Note: the PDK is modified. The flow below ran on IHP SG13G2 with a modified .lib file, in which the cells' delays, pin capacitances and power were randomly rescaled. The results are therefore not those of the original IHP SG13G2. The other PDK files (.lef, .gds, wire RC) are unchanged.

### config.mk
export PLATFORM = ihp-sg13g2
export DESIGN_NAME = psg_env_ctrl
export DESIGN_NICKNAME = d
export VERILOG_FILES = /design/src/rtl/psg_env_ctrl.sv
export SDC_FILE = /design/constraint.sdc
export NUM_CORES = 1
export LEC_CHECK = 0
export ABC_CLOCK_PERIOD_IN_PS = 4900
export CAP_MARGIN = 40
export CORE_AREA = 17 17 246 249
export DETAILED_ROUTE_END_ITERATION = 10
export DIE_AREA = 0 0 263 266
export DONT_BUFFER_PORTS = 1
export LIB_FILES = /design/modified/sg13g2_stdcell_typ_1p20V_25C.lib
export PLACE_DENSITY = 0.78
export SKIP_CTS_REPAIR_TIMING = 1
export SYNTH_ARGS = -nofsm -noshare
export SYNTH_HDL_FRONTEND = slang
export SYNTH_SLANG_ARGS = --single-unit
### constraint.sdc
create_clock -name clk -period 4.9 [get_ports clk]
set_clock_uncertainty 0.15 [all_clocks]
set_input_delay 0.245 -clock clk [delete_from_list [all_inputs] [get_ports clk]]
set_output_delay 0.245 -clock clk [all_outputs]
set_load 0.005 [all_outputs]
### src/rtl/psg_env_ctrl.sv
// PSG attribute-write front end: sample strobe, per-channel linear volume envelope, CPU-priority arbitration.
// Build with PSG_ENV_IRQ_EN defined to get the sticky envelope-complete interrupt (env_irq).
module psg_env_ctrl #(
  parameter int SAMPLE_DIV = 512,
  parameter int ENV_DIV    = 48
) (
  input  logic       clk,
  input  logic       rst,
  input  logic [5:0] cpu_addr,
  input  logic [7:0] cpu_wrdata,
  input  logic       cpu_write,
  input  logic [3:0] env_addr,
  input  logic [7:0] env_wrdata,
  input  logic       env_write,
  output logic [5:0] attr_addr,
  output logic [7:0] attr_wrdata,
  output logic       attr_write,
  output logic       next_sample,
  output logic       env_busy,
  output logic       env_irq,
  input  logic       env_irq_ack
);

  localparam int SW = $clog2(SAMPLE_DIV);
  localparam int EW = (ENV_DIV > 1) ? $clog2(ENV_DIV) : 1;

  typedef enum logic [1:0] {IDLE, SCAN, WRITE} state_t;

  state_t        state_q;
  logic [3:0]    ch_q;
  logic [5:0]    new_vol_q;
  logic [SW-1:0] smp_cnt_q;
  logic [EW-1:0] tick_cnt_q;

  logic [5:0]    cur_vol_q [16];
  logic [5:0]    tgt_vol_q [16];
  logic [1:0]    lr_q      [16];
  logic [15:0]   en_q;

  logic          smp_wrap;
  logic          env_tick;
  logic [3:0]    cpu_ch;
  logic          cpu_b2;
  logic          env_grant;
  logic          env_cancel;
  logic [5:0]    cur_sel;
  logic [5:0]    tgt_sel;
  logic [5:0]    new_vol_d;

  assign smp_wrap    = (smp_cnt_q == SW'(SAMPLE_DIV - 1));
  assign env_tick    = smp_wrap && (tick_cnt_q == EW'(ENV_DIV - 1));
  assign next_sample = smp_wrap;
  assign env_busy    = (state_q != IDLE);

  assign cpu_ch     = cpu_addr[5:2];
  assign cpu_b2     = cpu_write && (cpu_addr[1:0] == 2'b10);
  assign env_grant  = (state_q == WRITE) && !cpu_write;
  // A CPU byte-2 write to the channel being stepped supersedes the envelope step.
  assign env_cancel = (state_q == WRITE) && cpu_b2 && (cpu_ch == ch_q);

  assign cur_sel   = cur_vol_q[ch_q];
  assign tgt_sel   = tgt_vol_q[ch_q];
  assign new_vol_d = (cur_sel < tgt_sel) ? cur_sel + 6'd1 : cur_sel - 6'd1;

  always_ff @(posedge clk or posedge rst) begin
    if (rst) begin
      smp_cnt_q  <= '0;
      tick_cnt_q <= '0;
    end else begin
      smp_cnt_q <= smp_wrap ? '0 : smp_cnt_q + SW'(1);
      if (smp_wrap) begin
        tick_cnt_q <= env_tick ? '0 : tick_cnt_q + EW'(1);
      end
    end
  end

  always_ff @(posedge clk or posedge rst) begin
    if (rst) begin
      for (int i = 0; i < 16; i++) begin
        cur_vol_q[i] <= '0;
        tgt_vol_q[i] <= '0;
        lr_q[i]      <= '0;
      end
      en_q <= '0;
    end else begin
      if (cpu_b2) begin
        lr_q[cpu_ch]      <= cpu_wrdata[7:6];
        cur_vol_q[cpu_ch] <= cpu_wrdata[5:0];
      end else if (env_grant) begin
        cur_vol_q[ch_q] <= new_vol_q;
      end
      if (env_write) begin
        en_q[env_addr]      <= env_wrdata[7];
        tgt_vol_q[env_addr] <= env_wrdata[5:0];
      end
    end
  end

  always_ff @(posedge clk or posedge rst) begin
    if (rst) begin
      state_q     <= IDLE;
      ch_q        <= '0;
      new_vol_q   <= '0;
      attr_write  <= 1'b0;
      attr_addr   <= '0;
      attr_wrdata <= '0;
    end else begin
      attr_write <= 1'b0;
      if (cpu_write) begin
        attr_write  <= 1'b1;
        attr_addr   <= cpu_addr;
        attr_wrdata <= cpu_wrdata;
      end else if (state_q == WRITE) begin
        attr_write  <= 1'b1;
        attr_addr   <= {ch_q, 2'b10};
        attr_wrdata <= {lr_q[ch_q], new_vol_q};
      end

      case (state_q)
        IDLE: begin
          if (env_tick) begin
            state_q <= SCAN;
            ch_q    <= '0;
          end
        end
        SCAN: begin
          if (en_q[ch_q] && (cur_sel != tgt_sel)) begin
            new_vol_q <= new_vol_d;
            state_q   <= WRITE;
          end else if (ch_q == 4'd15) begin
            state_q <= IDLE;
          end else begin
            ch_q <= ch_q + 4'd1;
          end
        end
        WRITE: begin
          if (env_grant || env_cancel) begin
            if (ch_q == 4'd15) begin
              state_q <= IDLE;
            end else begin
              ch_q    <= ch_q + 4'd1;
              state_q <= SCAN;
            end
          end
        end
        default: state_q <= IDLE;
      endcase
    end
  end

`ifdef PSG_ENV_IRQ_EN
  logic irq_q;
  logic unused_res;
  assign unused_res = env_wrdata[6];

  always_ff @(posedge clk or posedge rst) begin
    if (rst) begin
      irq_q <= 1'b0;
    end else if (env_grant && en_q[ch_q] && (new_vol_q == tgt_sel)) begin
      irq_q <= 1'b1;
    end else if (env_irq_ack) begin
      irq_q <= 1'b0;
    end
  end

  assign env_irq = irq_q;
`else
  logic unused_res;
  assign unused_res = env_wrdata[6] ^ env_irq_ack;
  assign env_irq    = 1'b0;
`endif

endmodule
### ihp-sg13g2_excerpts/config.mk
# Excerpt of ihp-sg13g2/config.mk
# A value set with ?= is a default, which the design's own settings replace.
export DONT_USE_CELLS += \
sg13g2_lgcp_1 \
sg13g2_sighold \
sg13g2_slgcp_1 \
sg13g2_dfrbp_2
export CORE_MARGIN ?= 17.5
export PLACE_DENSITY ?= 0.65
export MIN_ROUTING_LAYER    ?= Metal2
export MAX_ROUTING_LAYER    ?= Metal5
### ihp-sg13g2_excerpts/tech.lef
# Excerpt of ihp-sg13g2/lef/sg13g2_tech.lef
LAYER Metal2
  TYPE ROUTING ;
  DIRECTION VERTICAL ;
  PITCH 0.48 ;
  WIDTH 0.20 ;
END Metal2
LAYER Metal3
  TYPE ROUTING ;
  DIRECTION HORIZONTAL ;
  PITCH 0.42 ;
  WIDTH 0.20 ;
END Metal3
LAYER Metal4
  TYPE ROUTING ;
  DIRECTION VERTICAL ;
  PITCH 0.48 ;
  WIDTH 0.20 ;
END Metal4
LAYER Metal5
  TYPE ROUTING ;
  DIRECTION HORIZONTAL ;
  PITCH 0.42 ;
  WIDTH 0.20 ;
END Metal5
# Excerpt of ihp-sg13g2/lef/sg13g2_stdcell.lef
SITE CoreSite
  CLASS CORE ;
  SIZE 0.48 BY 3.78 ;
END CoreSite
### ihp-sg13g2_excerpts/setRC.tcl
# Excerpt of ihp-sg13g2/setRC.tcl
# kohm/um and pF/um, for estimates until the routed wires are extracted.
set_layer_rc -layer Metal2 -resistance 2.53519E-03 -capacitance 1.69121E-04
set_layer_rc -layer Metal3 -resistance 1.54329E-03 -capacitance 1.82832E-04
set_layer_rc -layer Metal4 -resistance 6.31424E-04 -capacitance 1.66454E-04
set_layer_rc -layer Metal5 -resistance 6.84051E-04 -capacitance 8.57431E-05
set_wire_rc -signal -resistance 2.07259E-03 -capacitance 1.73072E-04
set_wire_rc -clock -resistance 2.48603E-03 -capacitance 1.44812E-04
### ihp-sg13g2_excerpts/modified/cells.lib
/* modified .lib: these are not the original PDK's values */
/* Excerpt of the modified library that the flow read. It holds, for a selection of cell families,
   the type with the most total area after synthesis (run 1). It also covers part of the worst setup
   path after synthesis (run 1). Delay tables are given for some arcs of that path, cut to the rows
   and columns near its slews and loads. Of an arc's conditions, only those that set its delay on
   the path are kept. Further tables are examples, with their first few index points only.
   Everything else is left out. */
/* /design/modified/sg13g2_stdcell_typ_1p20V_25C.lib (modified) */
library (sg13g2_stdcell_typ_1p20V_25C) {
  delay_model : table_lookup;
  capacitive_load_unit (1,pf);
  leakage_power_unit : "1pW";
  time_unit : "1ns";
  voltage_unit : "1V";
  nom_voltage : 1.2;
  power_lut_template (POWER_7x7ds1) {
    variable_1 : input_transition_time;
    variable_2 : total_output_net_capacitance;
  }
  lu_table_template (TIMING_DELAY_7x7ds1) {
    variable_1 : input_net_transition;
    variable_2 : total_output_net_capacitance;
  }
  power_lut_template (passive_POWER_7x1ds1) {
    variable_1 : input_transition_time;
  }
  cell (sg13g2_a22oi_1) {
    area : 10.8486;
    cell_leakage_power : 211.075;
    pin (Y) {
      direction : "output";
      function : "!((A1*A2)+(B1*B2))";
      timing () {
        related_pin : "A2";
        timing_sense : negative_unate;
        timing_type : combinational;
        when : "(A1 * B1)";
        cell_rise (TIMING_DELAY_7x7ds1) {
          index_1 ("0.0186, 0.0966");
          index_2 ("0.001, 0.0234");
          values ( \
            "0.0368348, 0.115302", \
            "0.0548623, 0.135571" \
          );
        }
      }
    }
    pin (A1) {
      direction : "input";
      capacitance : 0.00353812;
    }
    pin (A2) {
      direction : "input";
      capacitance : 0.00352909;
    }
    pin (B1) {
      direction : "input";
      capacitance : 0.00346317;
    }
    pin (B2) {
      direction : "input";
      capacitance : 0.00343754;
    }
  }
  cell (sg13g2_and2_1) {
    area : 9.072;
    cell_leakage_power : 228.433;
    pin (X) {
      direction : "output";
      function : "(A*B)";
      timing () {
        related_pin : "A";
        timing_sense : positive_unate;
        timing_type : combinational;
        cell_rise (TIMING_DELAY_7x7ds1) {
          index_1 ("0.0186, 0.0966, 0.174");
          index_2 ("0.001, 0.0234");
          values ( \
            "0.0490601, 0.0999607", \
            "0.0728805, 0.124501", \
            "0.0885121, 0.140744" \
          );
        }
      }
    }
    pin (A) {
      direction : "input";
      capacitance : 0.00200862;
    }
    pin (B) {
      direction : "input";
      capacitance : 0.00200353;
    }
  }
  cell (sg13g2_buf_1) {
    area : 7.2576;
    cell_leakage_power : 146.722;
    pin (X) {
      direction : "output";
      function : "A";
    }
    pin (A) {
      direction : "input";
      capacitance : 0.00264817;
    }
  }
  cell (sg13g2_buf_8) {
    area : 23.5872;
    pin (X) {
      direction : "output";
      function : "A";
      timing () {
        related_pin : "A";
        timing_sense : positive_unate;
        timing_type : combinational;
        cell_rise (TIMING_DELAY_7x7ds1) {
          index_1 ("0.0186, 0.0966");
          index_2 ("0.001, 0.1872");
          values ( \
            "0.0502834, 0.11584", \
            "0.0843107, 0.150926" \
          );
        }
      }
    }
    pin (A) {
      direction : "input";
      capacitance : 0.010022;
    }
  }
  cell (sg13g2_dfrbpq_1) {
    area : 48.9888;
    cell_leakage_power : 735.143;
    pin (Q) {
      direction : "output";
      function : "IQ";
      timing () {
        related_pin : "CLK";
        timing_sense : non_unate;
        timing_type : rising_edge;
        cell_rise (TIMING_DELAY_7x7ds1) {
          index_1 ("0.0186, 0.0966");
          index_2 ("0.001, 0.0234, 0.039");
          values ( \
            "0.0984766, 0.13958, 0.166869", \
            "0.122146, 0.163612, 0.190974" \
          );
        }
      }
    }
    pin (CLK) {
      direction : "input";
      capacitance : 0.00254811;
      internal_power () {
        rise_power (passive_POWER_7x1ds1) {
          index_1 ("0.0186, 0.0966");
          values ( \
            "0.0131457, 0.012686" \
          );
        }
      }
    }
    pin (D) {
      direction : "input";
      capacitance : 0.00130605;
    }
    pin (RESET_B) {
      direction : "input";
      capacitance : 0.00467973;
    }
    ff (IQ,IQN) {
      clear : "RESET_B'";
      clocked_on : "CLK";
      next_state : "D";
    }
  }
  cell (sg13g2_inv_1) {
    area : 5.4432;
    cell_leakage_power : 120.336;
    pin (Y) {
      direction : "output";
      function : "!(A)";
      timing () {
        related_pin : "A";
        timing_sense : negative_unate;
        timing_type : combinational;
        cell_rise (TIMING_DELAY_7x7ds1) {
          index_1 ("0.0186, 0.0966, 0.174");
          index_2 ("0.001, 0.0234, 0.039");
          values ( \
            "0.0201534, 0.083199, 0.125574", \
            "0.0390367, 0.124831, 0.168895", \
            "0.0484701, 0.157809, 0.207012" \
          );
        }
      }
    }
    pin (A) {
      direction : "input";
      capacitance : 0.00298215;
    }
  }
  cell (sg13g2_mux2_1) {
    area : 18.144;
    cell_leakage_power : 270.973;
    pin (X) {
      direction : "output";
      function : "(!S*A0)+(S*A1)";
      timing () {
        related_pin : "A1";
        timing_sense : positive_unate;
        timing_type : combinational;
        cell_fall (TIMING_DELAY_7x7ds1) {
          index_1 ("0.0186, 0.0966");
          index_2 ("0.001, 0.0234");
          values ( \
            "0.0727451, 0.128826", \
            "0.0965063, 0.153328" \
          );
        }
      }
      internal_power () {
        related_pin : "S";
        rise_power (POWER_7x7ds1) {
          index_1 ("0.0186, 0.0966, 0.174");
          index_2 ("0.001, 0.0234");
          values ( \
            "0.00626297, 0.00652559", \
            "0.00619995, 0.00644924", \
            "0.00617842, 0.00637886" \
          );
        }
      }
    }
    pin (A0) {
      direction : "input";
      capacitance : 0.0030308;
    }
    pin (A1) {
      direction : "input";
      capacitance : 0.00314422;
    }
    pin (S) {
      direction : "input";
      capacitance : 0.00550484;
    }
  }
  cell (sg13g2_nand2_1) {
    area : 7.2576;
    cell_leakage_power : 119.431;
    pin (Y) {
      direction : "output";
      function : "!(A*B)";
      timing () {
        related_pin : "B";
        timing_sense : negative_unate;
        timing_type : combinational;
        cell_fall (TIMING_DELAY_7x7ds1) {
          index_1 ("0.0186, 0.0966");
          index_2 ("0.001, 0.0234");
          values ( \
            "0.0301524, 0.110231", \
            "0.0513372, 0.141952" \
          );
        }
      }
    }
    pin (A) {
      direction : "input";
      capacitance : 0.00297251;
    }
    pin (B) {
      direction : "input";
      capacitance : 0.00306746;
    }
  }
  cell (sg13g2_nor2_1) {
    area : 7.2576;
    cell_leakage_power : 100.337;
    pin (Y) {
      direction : "output";
      function : "!(A+B)";
      timing () {
        related_pin : "A";
        timing_sense : negative_unate;
        timing_type : combinational;
        cell_rise (TIMING_DELAY_7x7ds1) {
          index_1 ("0.0186, 0.0966, 0.174");
          index_2 ("0.001, 0.0234, 0.039");
          values ( \
            "0.0251687, 0.10375, 0.157618", \
            "0.0393664, 0.122424, 0.176473", \
            "0.0470808, 0.138718, 0.193456" \
          );
        }
      }
    }
    pin (A) {
      direction : "input";
      capacitance : 0.0031319;
    }
    pin (B) {
      direction : "input";
      capacitance : 0.00300663;
    }
  }
  cell (sg13g2_o21ai_1) {
    area : 9.072;
    cell_leakage_power : 200.091;
    pin (Y) {
      direction : "output";
      function : "!((A1+A2)*B1)";
      timing () {
        related_pin : "A1";
        timing_sense : negative_unate;
        timing_type : combinational;
        cell_rise (TIMING_DELAY_7x7ds1) {
          index_1 ("0.0186, 0.0966, 0.174");
          index_2 ("0.001, 0.0234");
          values ( \
            "0.0461206, 0.154303", \
            "0.0657903, 0.176662", \
            "0.07858, 0.195798" \
          );
        }
      }
      internal_power () {
        related_pin : "B1";
        rise_power (POWER_7x7ds1) {
          index_1 ("0.0186, 0.0966, 0.174");
          index_2 ("0.001, 0.0234, 0.039");
          values ( \
            "0.00169162, 0.0022046, 0.00219698", \
            "0.00153842, 0.00196884, 0.00200777", \
            "0.00168653, 0.00182435, 0.00196055" \
          );
        }
      }
    }
    pin (A1) {
      direction : "input";
      capacitance : 0.0028321;
    }
    pin (A2) {
      direction : "input";
      capacitance : 0.0028061;
    }
    pin (B1) {
      direction : "input";
      capacitance : 0.00269609;
    }
  }
  cell (sg13g2_or2_1) {
    area : 9.072;
    cell_leakage_power : 222.896;
    pin (X) {
      direction : "output";
      function : "(A+B)";
    }
    pin (A) {
      direction : "input";
      capacitance : 0.00237;
    }
    pin (B) {
      direction : "input";
      capacitance : 0.00220524;
    }
  }
  cell (sg13g2_or4_1) {
    area : 14.5152;
    pin (X) {
      direction : "output";
      function : "(A+B+C+D)";
      timing () {
        related_pin : "B";
        timing_sense : positive_unate;
        timing_type : combinational;
        cell_fall (TIMING_DELAY_7x7ds1) {
          index_1 ("0.0186, 0.0966");
          index_2 ("0.001, 0.0234");
          values ( \
            "0.125114, 0.185098", \
            "0.143417, 0.203509" \
          );
        }
      }
    }
    pin (A) {
      direction : "input";
      capacitance : 0.00248434;
    }
    pin (B) {
      direction : "input";
      capacitance : 0.00239726;
    }
    pin (C) {
      direction : "input";
      capacitance : 0.00236581;
    }
    pin (D) {
      direction : "input";
      capacitance : 0.002287;
    }
  }
  cell (sg13g2_tielo) {
    area : 7.2576;
    cell_leakage_power : 64.7898;
    pin (L_LO) {
      direction : "output";
      function : "0";
    }
  }
  cell (sg13g2_xnor2_1) {
    area : 14.5152;
    cell_leakage_power : 422.644;
    pin (Y) {
      direction : "output";
      function : "!(A^B)";
      timing () {
        related_pin : "B";
        timing_sense : positive_unate;
        timing_type : combinational;
        when : "A";
        cell_fall (TIMING_DELAY_7x7ds1) {
          index_1 ("0.0186, 0.0966");
          index_2 ("0.001, 0.0234, 0.039");
          values ( \
            "0.0697817, 0.158294, 0.220008", \
            "0.100839, 0.191692, 0.253619" \
          );
        }
      }
    }
    pin (A) {
      direction : "input";
      capacitance : 0.00539692;
    }
    pin (B) {
      direction : "input";
      capacitance : 0.00488478;
    }
  }
}
(results with the modified .lib)
=== Use of the excerpt's cells after synthesis (run 1) ===
{| class="wikitable"
|+ Cells by type
! cell !! number !! total area (µm²)
|-
| dfrbpq_1 || 282 || 13814.8
|-
| mux2_1 || 153 || 2776.0
|-
| o21ai_1 || 137 || 1242.9
|-
| a22oi_1 || 113 || 1225.9
|-
| nand2_1 || 133 || 965.3
|-
| buf_1 || 129 || 936.2
|-
| nor2_1 || 48 || 348.4
|-
| xnor2_1 || 16 || 232.2
|-
| and2_1 || 19 || 172.4
|-
| buf_8 || 6 || 141.5
|-
| or2_1 || 9 || 81.6
|-
| or4_1 || 4 || 58.1
|-
| inv_1 || 10 || 54.4
|-
| tielo || 1 || 7.3
|-
| other types (17) || 174 || 3754.0
|-
| all cells || 1234 || 25811.0
|}

=== Slew, load and delay along the worst setup path after synthesis (run 1) ===
Ideal clock, no wire load.

* Path kind: flip-flop to flip-flop
* Launch clock arrival: 0.0000 ns

{| class="wikitable"
|+ Arcs
! cell !! arc !! edges !! input transition (ns) !! fanout !! load capacitance (pF) !! cell delay (ns)
|-
| dfrbpq_1 || CLK to Q || rise to rise || 0.0000 || 1 || 0.0102 || 0.1097
|-
| buf_8 || A to X || rise to rise || 0.0330 || 5 || 0.0406 || 0.0706
|-
| buf_4 || A to X || rise to rise || 0.0307 || 10 || 0.0916 || 0.1363
|-
| mux4_1 || S0 to X || rise to fall || 0.0946 || 1 || 0.0035 || 0.1818
|-
| a22oi_1 || A2 to Y || fall to rise || 0.0301 || 1 || 0.0032 || 0.0472
|-
| nand2_1 || B to Y || rise to fall || 0.0412 || 2 || 0.0080 || 0.0622
|-
| xnor2_1 || B to Y || fall to fall || 0.0518 || 1 || 0.0024 || 0.0884
|-
| or4_1 || B to X || fall to fall || 0.0390 || 3 || 0.0087 || 0.1504
|-
| o21ai_1 || A1 to Y || fall to rise || 0.0415 || 1 || 0.0031 || 0.0622
|-
| buf_2 || A to X || rise to rise || 0.0479 || 5 || 0.0253 || 0.0968
|-
| mux2_1 || S to X || rise to fall || 0.0567 || 1 || 0.0048 || 0.1247
|-
| xor2_1 || B to X || fall to fall || 0.0307 || 1 || 0.0031 || 0.0888
|-
| mux2_1 || A1 to X || fall to fall || 0.0442 || 1 || 0.0013 || 0.0813
|}

* Data arrival time: 1.3004 ns
* Data required time: 4.6749 ns
* Setup slack: 3.3744 ns

(results with the modified .lib)
==> results of run 1 <==
[cell usage in the layout, fill, tap and decap left out, drive strengths merged, types with 16 or more instances in the layout]
cell type and count:
o21ai 137, dfrbpq 282, nand2 133, xnor2 16, mux2 153, nor2 48, a22oi 113, buf 172
dlygate4sd3 26, mux4 69, and2 19, a21oi 16
[cell type report]
cell class	count	area (um^2)	area share [%]
repair buffers	148	1310	4.69
multi-input cells	789	10600	38.2
tie cells	1	7.26	0.0260
inverters	10	54.4	0.195
clock buffers	50	2070	7.43
flip-flops and latches	282	13800	49.5
[metal layers]
metal,track usage (%),vias up,part of all wire (%)
Metal2,22.6,4922,51
Metal1,-,4822,-
Metal4,0.0498,16,4.7
Metal5,0,-,0.25
Metal3,14.1,401,44
[sequential cells by signal, indices dropped and copies added, names as in the netlist]
register     count
state_q          2
tgt_vol_q       96
tick_cnt_q       6
attr_addr        6
lr_q            32
attr_wrdata      8
smp_cnt_q        9
en_q            16
ch_q             4
cur_vol_q       96
attr_write       1
new_vol_q        6
[where the power goes]
| group | switching (uW) | total [uW] | internal, uW |
|---|---|---|---|
| Clock | 695 | 1640 | 942 |
| Combinational | 151 | 311 | 160 |
| Sequential | 103 | 4220 | 4120 |
[critical path: stages (launching register included)]
cell and delay (ns):
dfrbpq_1 0.19, buf_1 0.29, buf_1 0.28, buf_1 0.23
mux4_1 0.21, mux4_1 0.19, nor2b_1 0.05, or4_1 0.15
o21ai_1 0.21, mux2_1 0.16, xor2_1 0.10, mux2_1 0.09
[final timing paths]
| check | cells past startpoint | slack, ns | start | to |
|---|---|---|---|---|
| min in group asynchronous | 1 | 0.08 | rst | attr_addr[4] |
| max reg2reg | 11 | 2.53 | ch_q[0] | new_vol_q[4] |
| min | 3 | 0.01 | cpu_addr[5] | lr_q[9] |
| max | 11 | 2.53 | ch_q[0] | new_vol_q[4] |
| max in group asynchronous | 7 | 3.38 | rst | tgt_vol_q[9] |
| min reg2reg | 2 | 0.03 | cur_vol_q[55] | cur_vol_q[55] |
[metrics by stage]
step                      area, um^2  instances
after floorplan                25800       1234
after global placement         25400       1204
after detailed placement       25400       1204
after CTS                      27500       1254
after global routing           27900       1280
final                          27900       1280
[cell families after synthesis]
family / share of synthesized area (%)
multiplexers: 20.9
flip-flops: 53.5
AO/OA/AOI/OAI: 10.2
AND/OR/NAND/NOR: 8.71
buffers and inverters: 5.22
XOR/XNOR: 1.35
other: 0.0281
==> impl_summary.log, run 1 <==
INFO  metric antenna_violating_nets_post_route = 0
INFO  metric final-hold-violation-count = 0
INFO  metric synth_cell_area = 25800 um^2
INFO  metric max_cap_viol_count = 0
INFO  metric drt-vias-per-instance = roughly 8
INFO  metric detailedRoute.firstPassIterationCount = 5
INFO  metric floorplan.die.height = 266 um
INFO  metric max_freq = 422 MHz
INFO  metric worst_ep_required_time = between 4 and 5 ns
INFO  metric fanout_violations = 16
INFO  metric grt_setup_unrepaired = no
INFO  metric syn_avg_cell_area = 20.9 um^2
INFO  metric route.detailed.wl_per_inst = between 30 and 40 um
INFO  metric grt_first_pass_wirelength = approximately 74 mm
INFO  metric design.die.area = 70000 um^2
INFO  metric synth.largest_area_cell = dfrbpq_1
INFO  metric post_layout_util = 53.9%
INFO  metric critical_path_class = reg -> reg
INFO  metric synth.area.top_cells = dfrbpq_1 (54%), mux2_1 (11%), mux4_1 (10%)
INFO  metric diodes = 0
INFO  metric ys_seq_area_share = 53.5%
INFO  metric place_worst_setup_slack = approximately 2.5 ns
INFO  metric cts.clk_slew.worst_paths = 0.02 ns
INFO  metric route.vias.total = slightly above 10000
INFO  metric initial_antenna_violation_count = 0
INFO  metric timing.final.crit_period = 2.37 ns
INFO  metric report.final.setup_viol = 0
INFO  metric metal4WireLength = 2.30 mm
INFO  metric num-fill-cells = 2575
INFO  metric synth_top_area_share = between 50% and 60%
INFO  metric worst_hold_path_type = in -> reg
INFO  metric drc_errors = 0
INFO  metric worst_slew_pin_slew = 0.509 ns
INFO  metric yosys.cell_types.count = 31
INFO  metric max_transition_margin = 79.7%
INFO  metric cts_htree_levels = 3
INFO  metric groute.usage.overall = 8.95%
INFO  metric syn_inst = 1234
INFO  metric dr.first_iter.drc_count = 723
INFO  metric placement_rows = 60
INFO  metric numCtsBuffers = 45
INFO  metric grt_start_max_net_pins = 31
INFO  metric core-area = 51800 um^2
INFO  metric gp_congestion = between 0.4 and 0.5
INFO  metric path_max_fanout = 8
INFO  metric most_common_flop_cell_mapped_by_yosys = dfrbpq_1
INFO  metric floorplan.die.width = approximately 260 um
INFO  metric ys_warn_count = 1
INFO  metric start_util = around half
INFO  metric tritoncts = done
INFO  metric setup_total_negative_slack = 0 ns
INFO  metric layout_area_growth_over_synthesis = 8.10%
INFO  metric vdd_ir_drop_max = 2580 uV
INFO  metric drt-metal2-wl = 24.7 mm
INFO  metric detailroute.wirelength.metal3 = 21.5 mm
INFO  metric maxSlewViolCount = 0
INFO  metric totalWireLength = 48.6 mm
INFO  metric port_buffers = 0
INFO  metric post_synthesis_register_bit_count = 282
INFO  metric tap-cell-count = 0
INFO  metric failed_checks = fanout limit
INFO  metric syn_nets = 1265
INFO  metric power = 6170 uW
INFO  metric clock_path_buffers = 3
INFO  metric run_status = complete, but fails checks
INFO  metric crit_path_end_kind = flip-flop
INFO  metric grt_overflow = 0
INFO  metric fin_crit_sh = about 48%
INFO  metric synthTopCellsByCount = dfrbpq_1 (282), mux2_1 (153), o21ai_1 (137)
INFO  metric clkLatencyLatePin = 0.29 ns
INFO  metric power_density = 221 nW/um^2
INFO  metric fraction_of_final_layout_cells_sized_beyond_drive_strength_1 = 3.98%
INFO  metric finalHoldWorstSlack = 0.0126 ns
INFO  metric grt_pass1_vias = between 10000 and 15000
INFO  metric yosys.cell_count.top_type = dfrbpq_1
INFO  metric tritoncts_num_sinks = 282
INFO  metric total_leakage_power = 2.00 uW
INFO  metric boundaryPins = 49
INFO  metric dpl.hpwl = 34.9 mm
INFO  metric fin_nets = 1308
INFO  metric worst_ep_arrival_time = ~2.4 ns
INFO  metric root_buffer = buf_8
INFO  metric start_kind = flip-flop
INFO  metric final_critical_path_setup_slack = 2.53 ns
No activity file was read; power rests on OpenSTA's default activity.
==> run 2, diff against run 1 <==
--- a/config.mk
+++ b/config.mk
@@ -5,7 +5,7 @@
 export SDC_FILE = /design/constraint.sdc
 export NUM_CORES = 1
 export LEC_CHECK = 0
-export ABC_CLOCK_PERIOD_IN_PS = 4900
+export ABC_CLOCK_PERIOD_IN_PS = 1900
 export CAP_MARGIN = 40
 export CORE_AREA = 17 17 246 249
 export DETAILED_ROUTE_END_ITERATION = 10
==> constraint.sdc (replaced) <==
create_clock -name clk -period 1.9 [get_ports clk]
set_clock_uncertainty 0.15 [all_clocks]
set_input_delay 0.095 -clock clk [delete_from_list [all_inputs] [get_ports clk]]
set_output_delay 0.095 -clock clk [all_outputs]
set_load 0.005 [all_outputs]
(results with the modified .lib)
==> impl_summary.log, run 2 (synthesis results as in run 1) <==
INFO  metric rr_startpoint = ch_q[1]
INFO  metric max_cap_viol_count = 0
INFO  metric grt_overflow = 0
INFO  metric gate_family_responsible_for_the_most_delay_along_the_worst_path = buffers and inverters
INFO  metric tap-cell-count = 0
INFO  metric stdcell_area = 28400 um^2
INFO  metric vdd_ir_drop_max = 9570 uV
INFO  metric path_max_fanout = 29
INFO  metric fanout_violations = 18
INFO  metric total_leakage_power = 1.98 uW
INFO  metric final_cell_count_no_fill = 1314
INFO  metric max_freq = about 550 MHz
INFO  metric boundaryPins = 49
INFO  metric finalHoldWorstSlack = 0.0291 ns
INFO  metric fraction_of_final_layout_cells_sized_beyond_drive_strength_1 = roughly 5.4%
INFO  metric worst_slew_pin_slew = around 0.54 ns
INFO  metric report.final.setup_viol = 0
INFO  metric max_transition_margin = 78.5%
INFO  metric diodes = 0
INFO  metric placement_rows = 60
INFO  metric holdCritStartpoint = cur_vol_q[28]
INFO  metric layout.cells.most_common = dfrbpq_1
INFO  metric clkLatencyLatePin = a little under 0.3 ns
INFO  metric timing.final.crit_period = 1.83 ns
INFO  metric timing.rr.end = ch_q[1]
INFO  metric detailedRoute.firstPassIterationCount = 5
INFO  metric power_frac_clock = a little over a quarter
INFO  metric design.die.area = 70000 um^2
INFO  metric totalWireLength = approximately 50 mm
INFO  metric root_buffer = buf_8
INFO  metric tritoncts = done
INFO  metric cellInternalPower = 13500 uW
INFO  metric drt-vias-per-instance = 7.79
INFO  metric critical_path_class = in -> reg
INFO  metric p_seq_share = slightly below 70%
INFO  metric dpl.hpwl = 35.8 mm
INFO  metric grt_first_pass_wirelength = 76.0 mm
INFO  metric crit_path_top_delay_cell = dlygate4sd3_1
INFO  metric initial_antenna_violation_count = 0
INFO  metric drt-metal2-wl = 25.6 mm
INFO  metric worst_ep_arrival_time = 1.88 ns
INFO  metric whs_endpoint = cur_vol_q[28]
INFO  metric antenna_violating_nets_post_route = 0
INFO  metric fin_nets = around 1300
INFO  metric drc_errors = 0
INFO  metric grt_setup_unrepaired = no
INFO  metric grtUsagemetal3 = 14.7%
INFO  metric post_layout_util = a little over half
INFO  metric route.detailed.wl_per_inst = 38.3 um
INFO  metric worst-r2r-cell-count = 11
INFO  metric failed_checks = fanout limit
INFO  metric floorplan.die.width = 263 um
INFO  metric path_cells = dlygate4sd3_1, nand2_1, nor2_1, nand3_1, nor2_1, buf_1, a22oi_1, o21ai_1
INFO  metric power_switching = 2500 uW
INFO  metric setup_total_negative_slack = 0 ns
INFO  metric grt_start_max_net_pins = 31
INFO  metric cp_slowest_stage_delay = 0.67 ns
INFO  metric clock_path_buffers = 3
INFO  metric gp_congestion = 0.481
INFO  metric worst_hold_path_type = reg -> reg
INFO  metric cts.clk_slew.worst_paths = roughly 0.02 ns
INFO  metric crit_path_end_kind = flip-flop
INFO  metric power_frac_comb = 5.2%
INFO  metric gr-usage-metal2 = 23.0%
INFO  metric cts_htree_levels = 3
INFO  metric groute.usage.overall = ~9.3%
INFO  metric layout_common_cells = dfrbpq_1 (282), mux2_1 (153), o21ai_1 (137)
INFO  metric min_path_cells = 2
INFO  metric power_density = 563 nW/um^2
INFO  metric grt_pass1_vias = 10312
INFO  metric path_buf_inv = 2
INFO  metric reg2reg_setup_slack = 0.10 ns
INFO  metric floorplan.die.height = 266 um
INFO  metric fraction_of_power_spent_switching_nets = between 10% and 20%
INFO  metric detailroute.wirelength.metal3 = 22.4 mm
INFO  metric tritoncts_num_sinks = 282
INFO  metric port_buffers = 0
INFO  metric dr.first_iter.drc_count = about 740
INFO  metric dp_cells = between 1000 and 1500
INFO  metric critical-path-top-cell-by-count = nor2_1
INFO  metric fin_crit_sh = 96.3%
INFO  metric core-area = 51800 um^2
INFO  metric placed_area = approximately 26000 um^2
INFO  metric start_util = 49.8%
INFO  metric final-hold-violation-count = 0
INFO  metric layout_area_growth_over_synthesis = 10.1%
INFO  metric route.vias.total = ~10000
INFO  metric metal4WireLength = 2.15 mm
INFO  metric worst_ep_required_time = 1.95 ns
INFO  metric start_kind = input port
INFO  metric run_status = complete, but fails checks
INFO  metric global_route.peak_usage_layer = Metal2
INFO  metric numCtsBuffers = 45
INFO  metric top_regs = cur_vol_q: 96 flops, tgt_vol_q: 96 flops, lr_q: 32 flops
INFO  metric grt_use_metal4 = 0.212%
INFO  metric maxSlewViolCount = 0
[run 2: worst register-to-register path, stage by stage, from the launching register on]
cell and delay [ns]:
dfrbpq_1 0.17, buf_4 0.17, buf_1 0.15, mux4_1 0.21
a22oi_1 0.05, and2_1 0.15, xnor2_1 0.10, or4_1 0.14
o21ai_1 0.13, a22oi_1 0.13, or4_1 0.14, nand3_1 0.04
[run 2: layout make-up]
type | count | area [um^2]
tie cells | 1 | 7.26
clock buffers | 50 | 2070
repair buffers | 182 | 1810
fillers | 2534 | 23400
flip-flops and latches | 282 | 13800
inverters | 10 | 59.9
multi-input cells | 789 | 10600
[run 2: stage by stage]
step                      setup WS [ns]  power (uW)
after global routing            0.00435       16300
after CTS                         0.121       15900
after global placement            0.130       11600
after floorplan                   0.374       11500
final                            0.0698       16000
after detailed placement          0.127       11700
[run 2: layer usage]
layer | vias up | part of all wire (%)
Metal3 | 366 | 44
Metal5 | - | 0.27
Metal4 | 17 | 4.3
Metal1 | 4894 | -
Metal2 | 4962 | 51
[run 2: power groups by stage]
stage	clock (uW)	sequential (uW)	combinational, uW
2_1_floorplan	0	10900	607
3_3_place_gp	0	10900	672
3_5_place_dp	0	11000	702
4_1_cts	4250	10900	717
5_1_grt	4450	11000	914
6_report	4240	10900	839
[run 2: how the worst max path moves through the flow]
stage / start / end / slack [ns] / cells past startpoint
detailed placement: ch_q[1] / new_vol_q[4] / 0.13 / 11
floorplan: ch_q[0] / new_vol_q[4] / 0.37 / 12
CTS: ch_q[1] / ch_q[1] / 0.12 / 11
finish: cpu_write / cur_vol_q[11] / 0.07 / 8
global placement: ch_q[1] / new_vol_q[4] / 0.13 / 11
global route: cpu_write / cur_vol_q[54] / 0.004 / 8
==> run 3, diff against run 2 <==
==> config.mk (replaced) <==
export PLATFORM = ihp-sg13g2
export DESIGN_NAME = psg_env_ctrl
export DESIGN_NICKNAME = d
export VERILOG_FILES = /design/src/rtl/psg_env_ctrl.sv
export SDC_FILE = /design/constraint.sdc
export NUM_CORES = 1
export LEC_CHECK = 0
export ABC_AREA = 1
export ABC_CLOCK_PERIOD_IN_PS = 1900
export CAP_MARGIN = 40
export CELL_PAD_IN_SITES_DETAIL_PLACEMENT = 1
export CELL_PAD_IN_SITES_GLOBAL_PLACEMENT = 2
export CORE_AREA = 17 17 284 287
export DETAILED_ROUTE_END_ITERATION = 10
export DIE_AREA = 0 0 301 304
export DONT_BUFFER_PORTS = 1
export LIB_FILES = /design/modified/sg13g2_stdcell_typ_1p20V_25C.lib
export PLACE_DENSITY = 0.86
export SKIP_CTS_REPAIR_TIMING = 1
export SYNTH_ARGS = -nofsm -noshare
export SYNTH_HDL_FRONTEND = slang
export SYNTH_SLANG_ARGS = --single-unit
export TNS_END_PERCENT = 50
(results with the modified .lib)
==> impl_summary.log, run 3 <==
INFO  metric final_cell_count_no_fill = 1957
INFO  metric synth_cell_area = 26800 um^2
INFO  metric cp_slowest_stage_delay = 0.16 ns
INFO  metric gp_congestion = about 0.46
INFO  metric fraction_of_final_layout_cells_sized_beyond_drive_strength_1 = under 10%
INFO  metric critical_path_class = reg -> reg
INFO  metric grt_first_pass_wirelength = 97.6 mm
INFO  metric cts_htree_levels = 3
INFO  metric maxSlewViolCount = 0
INFO  metric setup_total_negative_slack = 0 ns
INFO  metric ys_warn_count = 1
INFO  metric grt_use_metal4 = 0.183%
INFO  metric core-area = 70500 um^2
INFO  metric final_critical_path_setup_slack = 0.166 ns
INFO  metric synth_top_area_share = approximately half
INFO  metric path_buf_inv = 5
INFO  metric dpl.hpwl = 48.7 mm
INFO  metric cts.clk_slew.worst_paths = ~0.020 ns
INFO  metric layout_area_growth_over_synthesis = 11.7%
INFO  metric route.vias.total = 12898
INFO  metric layout_common_cells = nor2_1 (444), a21oi_1 (334), dfrbpq_1 (280)
INFO  metric floorplan.die.height = 304 um
INFO  metric synth.area.top_cells = dfrbpq_1 (52%), nor2_1 (12%), a21oi_1 (11%)
INFO  metric fanout_violations = 7
INFO  metric worst_ep_required_time = 1.97 ns
INFO  metric crit_path_top_delay_cell = dfrbpq_2
INFO  metric final-hold-violation-count = 0
INFO  metric syn_inst = 1780
INFO  metric tap-cell-count = 0
INFO  metric fin_crit_sh = 91.3%
INFO  metric worst_hold_path_type = reg -> reg
INFO  metric total_leakage_power = 2.94 uW
INFO  metric timing.final.crit_period = 1.73 ns
INFO  metric gate_family_responsible_for_the_most_delay_along_the_worst_path = simple AND/OR/NAND/NOR gates
INFO  metric initial_antenna_violation_count = 0
INFO  metric grt_setup_unrepaired = no
INFO  metric syn_avg_cell_area = 15.1 um^2
INFO  metric max_transition_margin = 77.0%
INFO  metric detailedRoute.firstPassIterationCount = 5
INFO  metric power_density = 739 nW/um^2
INFO  metric max_freq = 577 MHz
INFO  metric power = ~22000 uW
INFO  metric start_kind = flip-flop
INFO  metric fin_nets = 1985
INFO  metric reg2reg_setup_slack = ~0.17 ns
INFO  metric placement_rows = 70
INFO  metric dr.first_iter.drc_count = 708
INFO  metric place_worst_setup_slack = 0.0753 ns
INFO  metric grt_overflow = 0
INFO  metric floorplan.die.width = 301 um
INFO  metric design.die.area = 91500 um^2
INFO  metric worst_ep_arrival_time = 1.81 ns
INFO  metric synth.largest_area_cell = dfrbpq_1
INFO  metric drc_errors = 0
INFO  metric tritoncts = done
INFO  metric ys_seq_area_share = 51.5%
INFO  metric layout.cells.most_common = nor2_1
INFO  metric crit_path_end_kind = flip-flop
INFO  metric numCtsBuffers = 45
INFO  metric crit_path_capture = new_vol_q[5]
INFO  metric clock_path_buffers = 3
INFO  metric worst_slew_pin_slew = ~0.58 ns
INFO  metric max_cap_viol_count = 0
INFO  metric clkLatencyLatePin = approximately 0.3 ns
INFO  metric finalHoldWorstSlack = 0.0295 ns
INFO  metric synthTopCellsByCount = nor2_1 (445), a21oi_1 (334), dfrbpq_1 (282)
INFO  metric num-fill-cells = about 4900
INFO  metric start_util = 38.1%
INFO  metric global_route.peak_usage_layer = Metal2
INFO  metric top_regs = cur_vol_q: 96 flops, tgt_vol_q: 96 flops, lr_q: 32 flops
INFO  metric root_buffer = buf_8
INFO  metric route.detailed.wl_per_inst = around 33 um
INFO  metric dp_cells = 1866
INFO  metric gr-usage-metal2 = between 20% and 30%
INFO  metric failed_checks = fanout limit
INFO  metric yosys.cell_types.count = 32
INFO  metric port_buffers = 0
INFO  metric grtUsagemetal3 = 14.9%
INFO  metric worst-r2r-cell-count = 25
INFO  metric report.final.setup_viol = 0
INFO  metric antenna_violating_nets_post_route = 0
INFO  metric path_max_fanout = 8
INFO  metric syn_nets = 1811
INFO  metric rr_startpoint = ch_q[1]
INFO  metric run_status = complete, but fails checks
INFO  metric groute.usage.overall = under 10%
INFO  metric drt-vias-per-instance = 6.59
INFO  metric critical_path_cell_count = 25
INFO  metric grt_pass1_vias = 13438
INFO  metric yosys.cell_count.top_type = nor2_1
INFO  metric boundaryPins = between 40 and 50
INFO  metric most_common_flop_cell_mapped_by_yosys = dfrbpq_1
INFO  metric timing.rr.end = new_vol_q[5]
INFO  metric vdd_ir_drop_max = 13900 uV
INFO  metric post_synthesis_register_bit_count = about 280
INFO  metric totalWireLength = 64.1 mm
INFO  metric worst_setup_path_start = ch_q[1]
INFO  metric tritoncts_num_sinks = 282
INFO  metric diodes = 0
INFO  metric grt_start_max_net_pins = 18
[run 3: changes by cell type in the layout (fill, tap and decap cells not counted), moves of 33 or more]
cell / before / now
o21ai_1: 137 / 6
nand2_1: 133 / 31
inv_1: 9 / 133
mux2_1: 153 / 0
a21oi_1: 16 / 334
nor2_1: 48 / 444
mux4_1: 69 / 0
nor3_1: 9 / 42
buf_1: 125 / 178
nor2b_1: 14 / 147
[run 3: worst min-delay path by stage]
stage	from	cells after the start	end
final	smp_cnt_q[0]	1	smp_cnt_q[0]
after global routing	cur_vol_q[55]	2	cur_vol_q[55]
after detailed placement	cur_vol_q[59]	2	cur_vol_q[59]
after floorplan	tick_cnt_q[5]	1	tick_cnt_q[5]
after CTS	cpu_write	2	attr_addr[0]
after global placement	tick_cnt_q[5]	1	tick_cnt_q[5]
[run 3: area by class of cell]
cell class                 count  area (um^2)  share of cell area [%]
sequential                   282        13800                    46.1
multi-input combinational   1224        10800                    36.0
clock buffer                  50         2070                    6.91
timing repair buffer         253         2430                    8.13
tie                            1         7.26                  0.0242
inverter                     147          858                    2.86
[run 3: cell families (layout without fill, tap and decap cells)]
logic type,Yosys count,after routing,synth area share (%)
other,1,1,0.0271
xor gates and xnor gates,13,13,0.703
AOI/OAI and AO/OA,495,495,18.0
and+or+nand+nor,716,716,21.4
DFF,282,282,51.5
buffers and inverters,273,450,8.35
[run 3: report_power, final]
part	total, uW	switching (uW)	internal (uW)
combinational	5490	3370	2120
clock	4310	1870	2430
sequential	12400	599	11800
total	22200	5840	16300
[run 3: per-layer routing]
metal	vias to the layer above	routed length, um
Metal5	-	16
Metal4	2	1670
Metal3	229	29200
Metal2	6177	33300
Metal1	6490	-
[run 3: stage by stage]
stage	cell area, um^2	utilization [%]
after detailed placement	27200	38.6
after CTS	29300	41.5
after floorplan	26800	-
final	30000	42.5
after global routing	30000	42.5
after global placement	27200	38.6
